File: config.mk
export PLATFORM = ihp-sg13g2
export DESIGN_NAME = fifo_ram_arbiter
export DESIGN_NICKNAME = d
export VERILOG_FILES = /design/src/rtl/fifo_ctrl_pkg.sv /design/src/rtl/rr_arb2.sv /design/src/rtl/fifo_ram_arbiter.sv
export SDC_FILE = /design/constraint.sdc
export NUM_CORES = 1
export LEC_CHECK = 0
export ABC_AREA = 1
export BUFFER_PORTS_ARGS = -buffer_cell sg13g2_buf_2
export CAP_MARGIN = 25
export CORE_MARGIN = 22
export CORE_UTILIZATION = 30
export CTS_BUF_LIST = sg13g2_buf_2 sg13g2_buf_4 sg13g2_buf_8
export CTS_CLUSTER_DIAMETER = 80
export DETAILED_ROUTE_END_ITERATION = 10
export PLACE_DENSITY = 0.6
export SYNTH_ARGS = -nofsm -noshare
export SYNTH_HDL_FRONTEND = slang
export SYNTH_SLANG_ARGS = --single-unit
File: constraint.sdc
create_clock -name clk -period 1.9 [get_ports clk]
set_clock_uncertainty 0.15 [all_clocks]
set_input_delay 0.095 -clock clk [delete_from_list [all_inputs] [get_ports clk]]
set_output_delay 0.095 -clock clk [all_outputs]
set_load 0.05 [all_outputs]
File: src/rtl/fifo_ctrl_pkg.sv
// fifo_ctrl_pkg: shared defaults and port indices for the FIFOram front-end controller.
// Rev 1.0
`default_nettype none

package fifo_ctrl_pkg;
    localparam int DW_DEFAULT     = 16;
    localparam int DEPTH_DEFAULT  = 8;
    localparam int CNT_W_DEFAULT  = 4;
    localparam int RD_LAT_DEFAULT = 1;

    localparam logic [0:0] PORT0 = 1'b0;
    localparam logic [0:0] PORT1 = 1'b1;

    typedef logic [1:0] port_vec_t;
endpackage

`default_nettype wire

File: src/rtl/rr_arb2.sv
// rr_arb2: two-requester round-robin arbiter; pointer flips only on a contested, accepted grant.
// Rev 1.0
`default_nettype none

module rr_arb2
    import fifo_ctrl_pkg::*;
(
    input  logic      clk,
    input  logic      reset,
    input  port_vec_t eligible,
    input  logic      advance,
    output port_vec_t grant,
    output logic      ptr
);

    always_comb begin
        grant = eligible;
        if (&eligible) begin
            grant = (ptr == PORT1) ? 2'b10 : 2'b01;
        end
    end

    always_ff @(posedge clk) begin
        if (!reset) begin
            ptr <= PORT0;
        end else if (advance && (&eligible)) begin
            ptr <= ~ptr;
        end
    end

endmodule

`default_nettype wire

File: src/rtl/fifo_ram_arbiter.sv
// fifo_ram_arbiter: shares one flagless FIFOram between two producers and one consumer.
// Rev 1.0
`default_nettype none

module fifo_ram_arbiter
    import fifo_ctrl_pkg::*;
#(
    parameter int DW     = DW_DEFAULT,
    parameter int DEPTH  = DEPTH_DEFAULT,
    parameter int CNT_W  = CNT_W_DEFAULT,
    parameter int RD_LAT = RD_LAT_DEFAULT
) (
    input  logic             clk,
    input  logic             reset,
    input  logic             p0_req,
    input  logic [DW-1:0]    p0_data,
    output logic             p0_ack,
    input  logic             p1_req,
    input  logic [DW-1:0]    p1_data,
    output logic             p1_ack,
    input  logic             c_req,
    output logic [DW-1:0]    c_data,
    output logic             c_valid,
    output logic             fifo_reset,
    output logic             fifo_write,
    output logic             fifo_read,
    output logic [DW-1:0]    fifo_din,
    input  logic [DW-1:0]    fifo_dout,
    output logic [CNT_W-1:0] count,
    output logic             full,
    output logic             empty
);

    port_vec_t          eligible;
    port_vec_t          grant;
    logic               ptr;
    logic               room;
    logic               wr_grant;
    logic               wr_sel;
    logic               rd_issue;
    logic [RD_LAT-1:0]  rd_pipe;

    // A port whose ack is showing still holds the word just taken; skip it this cycle.
    assign eligible = {p1_req & ~p1_ack, p0_req & ~p0_ack};
    assign room     = (count < CNT_W'(DEPTH));
    assign wr_grant = (|eligible) && room;
    assign wr_sel   = (&eligible) ? ptr : eligible[PORT1];
    assign rd_issue = c_req && (count != '0);

    assign fifo_reset = ~reset;
    assign full       = (count == CNT_W'(DEPTH));
    assign empty      = (count == '0);

    rr_arb2 u_arb (
        .clk      (clk),
        .reset    (reset),
        .eligible (eligible),
        .advance  (room),
        .grant    (grant),
        .ptr      (ptr)
    );

    always_ff @(posedge clk) begin
        if (!reset) begin
            p0_ack     <= 1'b0;
            p1_ack     <= 1'b0;
            fifo_write <= 1'b0;
            fifo_read  <= 1'b0;
            fifo_din   <= '0;
            c_valid    <= 1'b0;
            c_data     <= '0;
            count      <= '0;
        end else begin
            p0_ack     <= wr_grant && grant[PORT0];
            p1_ack     <= wr_grant && grant[PORT1];
            fifo_write <= wr_grant;
            if (wr_grant) begin
                fifo_din <= (wr_sel == PORT1) ? p1_data : p0_data;
            end
            fifo_read  <= rd_issue;
            c_valid    <= rd_pipe[RD_LAT-1];
            if (rd_pipe[RD_LAT-1]) begin
                c_data <= fifo_dout;
            end
            count      <= count + CNT_W'(wr_grant) - CNT_W'(rd_issue);
        end
    end

    // Tracks each read strobe until FIFOram has had RD_LAT cycles to present its word.
    generate
        if (RD_LAT == 1) begin : g_pipe_single
            always_ff @(posedge clk) begin
                if (!reset) begin
                    rd_pipe <= '0;
                end else begin
                    rd_pipe <= fifo_read;
                end
            end
        end else begin : g_pipe_multi
            always_ff @(posedge clk) begin
                if (!reset) begin
                    rd_pipe <= '0;
                end else begin
                    rd_pipe <= {rd_pipe[RD_LAT-2:0], fifo_read};
                end
            end
        end
    endgenerate

endmodule

`default_nettype wire

==> results_tabular.tex, run 1 <==
\begin{tabular}{lr}
\hline
Metric & Value \\
\hline
\multicolumn{2}{l}{\textbf{Run status}} \\
Status & finished, final reports clean \\
\multicolumn{2}{l}{\textbf{Synthesis}} \\
Post-Synthesis Cells & approximately 250 \\
Top-count cell post-synth & o21ai\_1 \\
Sequential share of the synthesized area & 53.9\% \\
Top post-synthesis cells by count & o21ai\_1 (50), dfrbpq\_1 (43), inv\_1 (40) \\
Most instantiated flip-flop cell in the synthesis netlist & dfrbpq\_1 \\
Leading cell types by total area after synthesis & dfrbpq\_1 (54\%), o21ai\_1 (12\%), inv\_1 (5.6\%) \\
Syn Area/Cell & about 16 µm² \\
Flip-flop and latch count after synthesis & 43 \\
Synthesized cell area & between 3000 and 4000 µm² \\
Fraction of synthesized cell area taken by the top area cell type & 53.9\% \\
Post-synthesis cell type count & 26 \\
Number of warnings reported in the yosys synthesis log & 1 \\
Cell type contributing the most total cell area after synthesis & dfrbpq\_1 \\
\multicolumn{2}{l}{\textbf{Layout}} \\
Area added between synthesis and finish & 51.0\% \\
Area occupied by multi-input gates & 1370 µm² \\
Layout cell share with drive strength beyond 1 & 29.9\% \\
Fill cells & 801 \\
Ant diodes & 0 \\
Share of the core filled with cells & 45.7\% \\
Combined flip-flop and latch cell area & $\sim$2100 µm² \\
Net count of the finished layout & 495 \\
\multicolumn{2}{l}{\textbf{Floorplanning}} \\
Number of core rows & 30 \\
I/O pin total & 97 \\
Tap cells & 0 \\
Die Y-Extent & 158 µm \\
Effective utilization at floorplan & between 30\% and 40\% \\
Die area & 25000 µm² \\
Core area & 12900 µm² \\
X dimension of the die & 158 µm \\
\multicolumn{2}{l}{\textbf{Drt}} \\
Overall via count from detail\_route & just over 2000 \\
Total DRC errors in the routed layout & 0 \\
First-iteration detailed-routing DRC count & between 70 and 80 \\
First-pass DRT Iterations & 4 \\
Routed wire length & 9550 µm \\
Wirelength per Cell & approximately 21 µm \\
Remaining antenna violation count after routing & 0 \\
Via-per-instance ratio & around 4.6 \\
\multicolumn{2}{l}{\textbf{STA}} \\
Time the final worst path needs with I/O delays and setup & 1790 ps \\
Fmax & 0.557 GHz \\
Final Hold Viols & 0 \\
Total Negative Setup Slacks & 0 ps \\
Final-report max-slew violation count & 0 \\
Setup repair after global routing missed its margin & no \\
Slew at the pin closest to its max-slew limit & around 220 ps \\
Portion of the clock cycle consumed by the worst path in the final layout & between 90 and 100\% \\
Max-fanout violation count & 0 \\
Relative max-transition margin & 91.1\% \\
Final setup violating endpoints & 0 \\
\multicolumn{2}{l}{\textbf{Setup path}} \\
Setup CP Type & input port to flop \\
Sort of element at the end of the critical path & flop \\
CP arrival & 1750 ps \\
Required time of the critical path & 1850 ps \\
Crit-path max FO & 8 \\
Critical Path Start Type & input port \\
\multicolumn{2}{l}{\textbf{Pwr}} \\
Total Power Consumption & 2.30 mW \\
Combinational share of power & 23.3\% \\
Internal & about 1.7 mW \\
Worst VDD drop & about 3.6 mV \\
Switching pwr & 0.573 mW \\
Leakage Power & 473 nW \\
Switching part of the total & 24.9\% \\
Flop pwr share & 59.2\% \\
Ratio of total power to cell area & 390 nW/µm² \\
Fraction of power consumed by the clock network & 17.5\% \\
\multicolumn{2}{l}{\textbf{Global route}} \\
Number of global-route vias before repair & $\sim$2100 \\
First-pass GRT wire length & 14100 µm \\
Largest net degree at the start of global routing & 9 \\
Final global-route overflow total & 0 \\
Antenna violations before repair & 0 \\
GR Util All Layers & 5.17\% \\
\multicolumn{2}{l}{\textbf{CTS}} \\
Clock input transition at the sequential cells of the worst setup and hold paths & 50 ps \\
Clock tree from TritonCTS & done \\
Insertion delay of the later-clocked pin in the worst-skew pair & 230 ps \\
TritonCTS sink count & 43 \\
Maximum count of clock buffers along a single path & 2 \\
Clock Root Buffer & buf\_4 \\
Total clock buffers created by CTS & 9 \\
Number of H-tree levels & 3 \\
\multicolumn{2}{l}{\textbf{Run}} \\
Reported max-cap violation count & 0 \\
\multicolumn{2}{l}{\textbf{Placement}} \\
Count of buffers from port buffering & 96 \\
Gpl congestion & 0.509 \\
Detailed placement HPWL & roughly 7400 µm \\
\multicolumn{2}{l}{\textbf{Min path}} \\
Class of the worst hold path & input port to flop \\
\hline
\end{tabular}
[layer usage]
metal | track usage [%] | wire (µm) | vias to the layer above
Metal5 | 0 | 0 | -
Metal1 | - | - | 1165
Metal3 | 7.23 | 3550 | 16
Metal2 | 14.3 | 5860 | 872
Metal4 | 0 | 131 | 0
[layout by cell type, fill, tap and decap left out, types with 2 or more instances in the layout]
master	count
and3_1	2
inv_1	45
buf_4	9
a21oi_2	2
a21oi_1	19
nand2_1	5
dfrbpq_1	43
nor2b_1	17
and2_1	16
o21ai_1	50
nand2_2	10
inv_2	4
buf_2	97
nor2_1	3
nor3_1	8
tiehi	43
nor2_2	7
dlygate4sd3_1	43
buf_1	15
[stage by stage]
step	cells	setup slack (ps)	hold slack, ps	instance area (µm²)
global route	445	16.2	3.73	5890
finish	445	105	8.04	5890
global placement	388	592	112	5030
CTS	443	86.5	0.540	5860
detailed placement	388	536	108	5030
floorplan	288	622	44.5	4210
[cells by family after synthesis]
kind of cell,count (synthesis),synth area share (%)
compound gates,71,16.8
buf+inv,57,10.8
flops,43,53.9
other cells,1,0.186
simple gates,74,18.3
[repair_timing]
action	in CTS	in global routing
endpoints found under the setup margin	0	3
endpoints found under the hold margin	35	2
setup buffers	0	0
resized for setup	0	1
hold buffers	41	2
[path summary, 6_finish.rpt]
path	start	endpoint	slack, ps	cells after the start
worst max-delay path	p0_req	fifo_din[12]$_SDFFE_PN0P_	110	11
worst min-delay path	p0_data[1]	fifo_din[1]$_SDFFE_PN0P_	8	4
worst max register to register	count[3]$_SDFF_PN0_	fifo_din[12]$_SDFFE_PN0P_	190	7
worst min register to register	fifo_read$_SDFF_PN0_	rd_pipe$_SDFF_PN0_	120	2
[worst max-delay path: stages]
cell	delay [ps]
dlygate4sd3_1	350
buf_2	80
inv_2	30
nor3_1	110
nand2b_1	170
buf_2	150
buf_1	150
and2_1	110
o21ai_1	50
dlygate4sd3_1	390
o21ai_1	40
[state kept, by name, indices dropped and copies added (netlist names)]
| signal | count |
|---|---|
| c_data | 16 |
| fifo_din | 16 |
| count | 4 |
| c_valid | 1 |
| fifo_read | 1 |
| fifo_write | 1 |
| p0_ack | 1 |
| p1_ack | 1 |
| rd_pipe | 1 |
| u_arb.ptr | 1 |
[area by class of cell]
type | instances | area share, %
flip-flops and latches | 43 | 35.7
clock inverters | 5 | 0.462
multi-input cells | 145 | 23.2
tie cells | 43 | 5.29
inverters | 45 | 4.37
clock buffers | 9 | 2.22
repair buffers | 155 | 28.7
[power groups by stage]
| stage | Combinational, mW | Sequential (mW) | Clock, mW |
|---|---|---|---|
| global placement | 0.475 | 1.38 | 0 |
| CTS | 0.536 | 1.36 | 0.421 |
| global route | 0.577 | 1.37 | 0.451 |
| floorplan | 0.215 | 1.50 | 0 |
| detailed placement | 0.478 | 1.38 | 0 |
| finish | 0.535 | 1.36 | 0.403 |
(Power assumes the default switching activity.)
==> inputs of run 2 (changes only) <==
--- a/config.mk
+++ b/config.mk
@@ -14,6 +14,7 @@
 export CTS_CLUSTER_DIAMETER = 80
 export DETAILED_ROUTE_END_ITERATION = 10
 export PLACE_DENSITY = 0.6
+export SETUP_SLACK_MARGIN = 0.2
 export SYNTH_ARGS = -nofsm -noshare
 export SYNTH_HDL_FRONTEND = slang
 export SYNTH_SLANG_ARGS = --single-unit
==> run 2 against run 1 <==
Compared with the run above:
- sequential power hardly changed
- core utilization is 0.099 points higher
- clock power hardly changed
- worst setup slack better by 250 ps
- wire length is 1.5% higher
- sequential cell count stayed put
- total power hardly changed
- final area is 0.22% higher
- global-route usage hardly changed
- combinational power hardly changed
- highest routed layer unchanged
==> results_tabular.tex, run 2 (synthesized netlist as in run 1, its figures left out) <==
\begin{tabular}{lr}
\hline
Metric & Value \\
\hline
\multicolumn{2}{l}{\textbf{Run status}} \\
Status & finished, final reports clean \\
\multicolumn{2}{l}{\textbf{Placement}} \\
Detailed placement HPWL & 7380 µm \\
Count of buffers from port buffering & 96 \\
Gpl congestion & 0.509 \\
\multicolumn{2}{l}{\textbf{CTS}} \\
Number of H-tree levels & 3 \\
Clock tree from TritonCTS & done \\
Clock Root Buffer & buf\_4 \\
Total clock buffers created by CTS & 9 \\
Maximum count of clock buffers along a single path & 2 \\
Clock input transition at the sequential cells of the worst setup and hold paths & 50 ps \\
Insertion delay of the later-clocked pin in the worst-skew pair & between 200 and 250 ps \\
TritonCTS sink count & 43 \\
Number of gates resized after CTS & 0 \\
\multicolumn{2}{l}{\textbf{Drt}} \\
Wirelength per Cell & 21.7 µm \\
Via-per-instance ratio & 4.69 \\
Remaining antenna violation count after routing & 0 \\
Total DRC errors in the routed layout & 0 \\
First-pass DRT Iterations & 4 \\
Overall via count from detail\_route & 2097 \\
First-iteration detailed-routing DRC count & 57 \\
Routed wire length & slightly below 10000 µm \\
\multicolumn{2}{l}{\textbf{Global route}} \\
GR Util All Layers & 5.20\% \\
Number of global-route vias before repair & 2158 \\
Final global-route overflow total & 0 \\
Antenna violations before repair & 0 \\
Largest net degree at the start of global routing & 9 \\
First-pass GRT wire length & 14100 µm \\
\multicolumn{2}{l}{\textbf{Layout}} \\
Area added between synthesis and finish & 51.3\% \\
Commonest non-fill, non-tap cells in the layout & buf\_2 (96), o21ai\_1 (50), inv\_1 (45) \\
Layout cell share with drive strength beyond 1 & 29.5\% \\
Biggest registers after layout & c\_data x16, fifo\_din x16, count x4 \\
Net count of the finished layout & a little under 500 \\
Ant diodes & 0 \\
Fill cells & 798 \\
Leading cell type in the layout, fill and taps excluded & buf\_2 \\
\multicolumn{2}{l}{\textbf{STA}} \\
Fmax & 0.648 GHz \\
Max-fanout violation count & 0 \\
Final-report max-slew violation count & 0 \\
Time the final worst path needs with I/O delays and setup & 1540 ps \\
Final Hold Viols & 0 \\
Slew at the pin closest to its max-slew limit & 223 ps \\
Setup repair after global routing missed its margin & no \\
Total Negative Setup Slacks & 0 ps \\
Portion of the clock cycle consumed by the worst path in the final layout & 81.2\% \\
Relative max-transition margin & 91.1\% \\
Final setup violating endpoints & 0 \\
\multicolumn{2}{l}{\textbf{Floorplanning}} \\
Tap cells & 0 \\
Number of core rows & 30 \\
Die Y-Extent & about 160 µm \\
I/O pin total & 97 \\
Die area & 25000 µm² \\
Core area & between 10000 and 15000 µm² \\
Effective utilization at floorplan & 30.3\% \\
X dimension of the die & roughly 160 µm \\
\multicolumn{2}{l}{\textbf{Pwr}} \\
Ratio of total power to cell area & 389 nW/µm² \\
Total Power Consumption & around 2.3 mW \\
Leakage Power & around 470 nW \\
Worst VDD drop & 3.55 mV \\
\multicolumn{2}{l}{\textbf{Min path}} \\
Startpoint of the most critical hold path & p0\_data[1] \\
Class of the worst hold path & input port to flop \\
Endpoint with the worst hold slack & fifo\_din[1]\$\_SDFFE\_PN0P\_ \\
Worst Hold Depth & 4 \\
\multicolumn{2}{l}{\textbf{Setup path}} \\
R2r worst-path depth & 7 \\
R2R setup slack & 380 ps \\
Crit Reg-Reg Startpoint & count[3]\$\_SDFF\_PN0\_ \\
CP arrival & 1500 ps \\
Setup CP Type & input port to flop \\
Sort of element at the end of the critical path & flop \\
Crit-path max FO & 4 \\
Required time of the critical path & 1860 ps \\
End of the worst register-to-register path & fifo\_din[4]\$\_SDFFE\_PN0P\_ \\
Critical Path Start Type & input port \\
\multicolumn{2}{l}{\textbf{Run}} \\
Reported max-cap violation count & 0 \\
\hline
\end{tabular}
-- run 2: cell count changes in the layout (fill, tap and decap cells not counted), sizes merged --
| cell | previous run | this run |
|---|---|---|
| buf | 121 | 123 |
-- run 2: area by class of cell --
cell class	instances	area, µm²	share of cell area [%]
Clock buffer	9	131	2.21
Inverter	45	258	4.36
Clock inverter	5	27.2	0.461
Sequential cell	43	2110	35.7
Multi-Input combinational cell	145	1370	23.2
Timing Repair Buffer	157	1700	28.8
Tie cell	43	312	5.28
-- run 2: critical path, cell delays in order --
cell and delay [ps]:
dlygate4sd3_1 350, buf_2 80, inv_2 30, nor3_2 140, nor2_2 110, nor2_2 90
buf_1 120, o21ai_1 60, dlygate4sd3_1 380, o21ai_1 40
-- run 2: stage by stage --
| step | hold slack (ps) | util [%] | worst slack [ps] | instance area, µm² | instances |
|---|---|---|---|---|---|
| 2_1_floorplan | 44.5 | - | 622 | 4210 | 288 |
| 3_3_place_gp | 112 | 39.0 | 592 | 5030 | 388 |
| 3_5_place_dp | 108 | 39.0 | 536 | 5030 | 388 |
| 4_1_cts | 0.540 | 45.4 | 278 | 5860 | 443 |
| 5_1_grt | 3.73 | 45.8 | 279 | 5910 | 447 |
| 6_report | 7.18 | 45.8 | 358 | 5910 | 447 |
-- run 2: report_power, final --
group          switching [mW]  internal [mW]
Clock                   0.220          0.182
Combinational           0.321          0.212
Sequential             0.0327           1.33
-- run 2: worst max path at each step --
| stage | startpoint | to | slack (ps) | depth (start not counted) |
|---|---|---|---|---|
| 2_1_floorplan | count[3]$_SDFF_PN0_ | count[2]$_SDFF_PN0_ | 620 | 10 |
| 3_3_place_gp | p0_ack$_SDFF_PN0_ | fifo_din[14]$_SDFFE_PN0P_ | 590 | 7 |
| 3_5_place_dp | p0_ack$_SDFF_PN0_ | fifo_din[14]$_SDFFE_PN0P_ | 540 | 7 |
| 4_1_cts | count[3]$_SDFF_PN0_ | fifo_din[4]$_SDFFE_PN0P_ | 280 | 7 |
| 5_1_grt | count[3]$_SDFF_PN0_ | fifo_din[4]$_SDFFE_PN0P_ | 280 | 7 |
| 6_report | p0_req | fifo_din[4]$_SDFFE_PN0P_ | 360 | 10 |
-- run 2: timing repair --
item | 4_1_cts | 5_1_grt
hold endpoints to repair | 35 | 2
hold buffers | 41 | 2
setup buffers | 0 | 2
endpoints found under the setup margin | 0 | 1
-- run 2: per-layer routing --
layer | global-route usage [%] | vias to the layer above | wire (µm)
Metal2 | 14.5 | 911 | 5950
Metal3 | 7.26 | 18 | 3610
Metal1 | - | 1168 | -
Metal5 | 0 | - | 0
Metal4 | 0 | 0 | 121
==> inputs of run 3 (changes only) <==
--- a/config.mk
+++ b/config.mk
@@ -5,7 +5,7 @@
 export SDC_FILE = /design/constraint.sdc
 export NUM_CORES = 1
 export LEC_CHECK = 0
-export ABC_AREA = 1
+export ABC_AREA = 0
 export BUFFER_PORTS_ARGS = -buffer_cell sg13g2_buf_2
 export CAP_MARGIN = 25
 export CORE_MARGIN = 22
@@ -13,7 +13,7 @@
 export CTS_BUF_LIST = sg13g2_buf_2 sg13g2_buf_4 sg13g2_buf_8
 export CTS_CLUSTER_DIAMETER = 80
 export DETAILED_ROUTE_END_ITERATION = 10
-export PLACE_DENSITY = 0.6
+export PLACE_DENSITY = 0.62
 export SETUP_SLACK_MARGIN = 0.2
 export SYNTH_ARGS = -nofsm -noshare
 export SYNTH_HDL_FRONTEND = slang
==> constraint.sdc (replaced) <==
create_clock -name clk -period 1.4 [get_ports clk]
set_clock_uncertainty 0.15 [all_clocks]
set_input_delay 0.07 -clock clk [delete_from_list [all_inputs] [get_ports clk]]
set_output_delay 0.07 -clock clk [all_outputs]
set_load 0.05 [all_outputs]
==> run 3 against run 2 <==
Compared with the run above:
- the run now ends with negative hold slack unresolved
- non-clock buffer count up 17
- worst hold slack got worse by 12 ps
- sequential share of layout area fell by 1.6 points
- core utilization grew 4.0 points
- wire length grew 3.6%
==> results_tabular.tex, run 3 <==
\begin{tabular}{lr}
\hline
Metric & Value \\
\hline
\multicolumn{2}{l}{\textbf{Layout}} \\
Area occupied by multi-input gates & 1490 µm² \\
Ant diodes & 0 \\
Commonest non-fill, non-tap cells in the layout & buf\_2 (100), dlygate4sd3\_1 (52), tiehi (43), inv\_1 (41), dfrbpq\_1 (39) \\
Layout cell share with drive strength beyond 1 & 30.6\% \\
Net count of the finished layout & 494 \\
Fill cells & 712 \\
Combined flip-flop and latch cell area & about 2100 µm² \\
Area added between synthesis and finish & 59.3\% \\
Biggest registers after layout & c\_data x16, fifo\_din x16, count x4 \\
Share of the core filled with cells & 49.8\% \\
Leading cell type in the layout, fill and taps excluded & buf\_2 \\
\multicolumn{2}{l}{\textbf{STA}} \\
Max-fanout violation count & 0 \\
Time the final worst path needs with I/O delays and setup & 1150 ps \\
Fmax & 0.868 GHz \\
Total Negative Setup Slacks & 0 ps \\
Final Hold Viols & 1 \\
Setup repair after global routing missed its margin & yes \\
Slew at the pin closest to its max-slew limit & around 180 ps \\
Setup ws final & 247 ps \\
Final setup violating endpoints & 0 \\
Final-layout worst hold slack & -4.94 ps \\
Relative max-transition margin & 92.8\% \\
Portion of the clock cycle consumed by the worst path in the final layout & between 80 and 90\% \\
Final-report max-slew violation count & 0 \\
\multicolumn{2}{l}{\textbf{Setup path}} \\
R2R setup slack & between 200 and 250 ps \\
R2r worst-path depth & 5 \\
CP arrival & about 1100 ps \\
Critical Path Start Type & flop \\
Setup CP Type & flop to flop \\
Sort of element at the end of the critical path & flop \\
End of the worst register-to-register path & count[1]\$\_SDFF\_PN0\_ \\
Required time of the critical path & 1370 ps \\
Crit-path max FO & 6 \\
Crit Reg-Reg Startpoint & count[2]\$\_SDFF\_PN0\_ \\
\multicolumn{2}{l}{\textbf{Synthesis}} \\
Syn Area/Cell & 17.2 µm² \\
Cell type contributing the most total cell area after synthesis & dfrbpq\_1 \\
Top post-synthesis cells by count & dfrbpq\_1 (43), inv\_1 (36), a21oi\_1 (27) \\
Fraction of synthesized cell area taken by the top area cell type & approximately 54\% \\
Leading cell types by total area after synthesis & dfrbpq\_1 (54\%), mux2\_1 (6.5\%), a21oi\_1 (6.3\%) \\
Most instantiated flip-flop cell in the synthesis netlist & dfrbpq\_1 \\
Top-count cell post-synth & dfrbpq\_1 \\
Post-Synthesis Cells & 227 \\
Flip-flop and latch count after synthesis & 43 \\
Sequential share of the synthesized area & between 50\% and 60\% \\
Number of warnings reported in the yosys synthesis log & 1 \\
Post-synthesis cell type count & 24 \\
Synthesized cell area & roughly 3900 µm² \\
\multicolumn{2}{l}{\textbf{Min path}} \\
Startpoint of the most critical hold path & p1\_req \\
Worst Hold Depth & 5 \\
Endpoint with the worst hold slack & u\_arb.ptr\$\_SDFFE\_PN0P\_ \\
Class of the worst hold path & input port to flop \\
\multicolumn{2}{l}{\textbf{Global route}} \\
Number of global-route vias before repair & 2170 \\
Antenna violations before repair & 0 \\
Largest net degree at the start of global routing & 9 \\
First-pass GRT wire length & roughly 15000 µm \\
Final global-route overflow total & 0 \\
GR Util All Layers & 5.55\% \\
\multicolumn{2}{l}{\textbf{CTS}} \\
CTS Hold Buffers Added & 52 \\
Insertion delay of the later-clocked pin in the worst-skew pair & 230 ps \\
Total clock buffers created by CTS & 9 \\
Clock input transition at the sequential cells of the worst setup and hold paths & roughly 40 ps \\
Maximum count of clock buffers along a single path & 2 \\
TritonCTS sink count & 43 \\
Number of H-tree levels & 3 \\
Clock Root Buffer & buf\_4 \\
Clock tree from TritonCTS & done \\
\multicolumn{2}{l}{\textbf{Drt}} \\
Overall via count from detail\_route & 2070 \\
Routed wire length & 10000 µm \\
Wirelength per Cell & 22.6 µm \\
Via-per-instance ratio & 4.66 \\
Total DRC errors in the routed layout & 0 \\
Remaining antenna violation count after routing & 0 \\
First-pass DRT Iterations & 5 \\
First-iteration detailed-routing DRC count & 98 \\
\multicolumn{2}{l}{\textbf{Floorplanning}} \\
Die area & 25000 µm² \\
Number of core rows & 29 \\
X dimension of the die & 158 µm \\
Core area & roughly 12000 µm² \\
Die Y-Extent & 158 µm \\
Effective utilization at floorplan & 31.3\% \\
I/O pin total & 97 \\
Tap cells & 0 \\
\multicolumn{2}{l}{\textbf{Placement}} \\
Gpl congestion & about 0.58 \\
Placement-stage worst setup slack & 127 ps \\
Detailed placement HPWL & between 7000 and 8000 µm \\
Count of buffers from port buffering & 96 \\
\multicolumn{2}{l}{\textbf{Pwr}} \\
Leakage Power & 439 nW \\
Worst VDD drop & 4.67 mV \\
Total Power Consumption & 3.14 mW \\
Ratio of total power to cell area & 505 nW/µm² \\
\multicolumn{2}{l}{\textbf{Run status}} \\
Status & finished, violations left \\
Violated checks & negative hold slack \\
\multicolumn{2}{l}{\textbf{Run}} \\
Reported max-cap violation count & 0 \\
\hline
\end{tabular}
-- run 3: layout make-up --
cell class	instances	share of cell area (%)
tie cells	43	5.02
clock buffers	9	2.10
clock inverters	5	0.438
inverters	36	3.15
multi-input cells	134	23.9
flip-flops and latches	43	34.0
repair buffers	174	31.3
-- run 3: routing by layer --
layer | track usage, % | routed length (µm)
Metal2 | 13.7 | 5240
Metal3 | 9.04 | 4770
Metal4 | 0 | 27
Metal5 | 0 | 0
-- run 3: worst max-delay path by stage --
stage / startpoint / end / slack [ps] / cells after the start
after CTS: p0_ack$_SDFF_PN0_ / count[1]$_SDFF_PN0_ / 210 / 5
after detailed placement: p1_ack$_SDFF_PN0_ / fifo_din[5]$_SDFFE_PN0P_ / 130 / 5
final: count[2]$_SDFF_PN0_ / count[1]$_SDFF_PN0_ / 250 / 5
after floorplan: p1_ack$_SDFF_PN0_ / fifo_din[10]$_SDFFE_PN0P_ / 190 / 5
after global placement: p1_ack$_SDFF_PN0_ / fifo_din[5]$_SDFFE_PN0P_ / 170 / 5
after global routing: count[2]$_SDFF_PN0_ / count[1]$_SDFF_PN0_ / 190 / 5
-- run 3: metrics by stage --
stage / area [µm²] / std cells
CTS: 6160 / 440
finish: 6210 / 444
detailed placement: 5130 / 373
global route: 6210 / 444
global placement: 5130 / 373
floorplan: 4220 / 269
-- run 3: critical path, cell delays in order, from the launching register on --
cell and delay, ps:
dfrbpq_1 230, or4_1 260, buf_1 90, nand3b_1 50, mux2_1 110, mux2_1 160
-- run 3: power by group --
| group | switching (mW) | internal [mW] |
|---|---|---|
| clock network | 0.287 | 0.247 |
| logic | 0.407 | 0.347 |
| registers | 0.0543 | 1.80 |
-- run 3: timing repair --
| item | 4_1_cts | 5_1_grt |
|---|---|---|
| gates resized for setup | 4 | 6 |
| pin swaps | 1 | 2 |
| endpoints found under the setup margin | 11 | 15 |
| endpoints found under the hold margin | 37 | 1 |
| setup buffers | 1 | 4 |
-- run 3: cell families (layout without fill, tap and decap cells) --
family	after synthesis	after routing	synth area share, %
compound gates	54	54	14.0
flops	43	43	54.0
simple gates	57	57	12.9
buf+inv	49	224	8.10
other cells	1	43	0.186
xor+xnor	2	2	0.745
mux	21	21	10.1
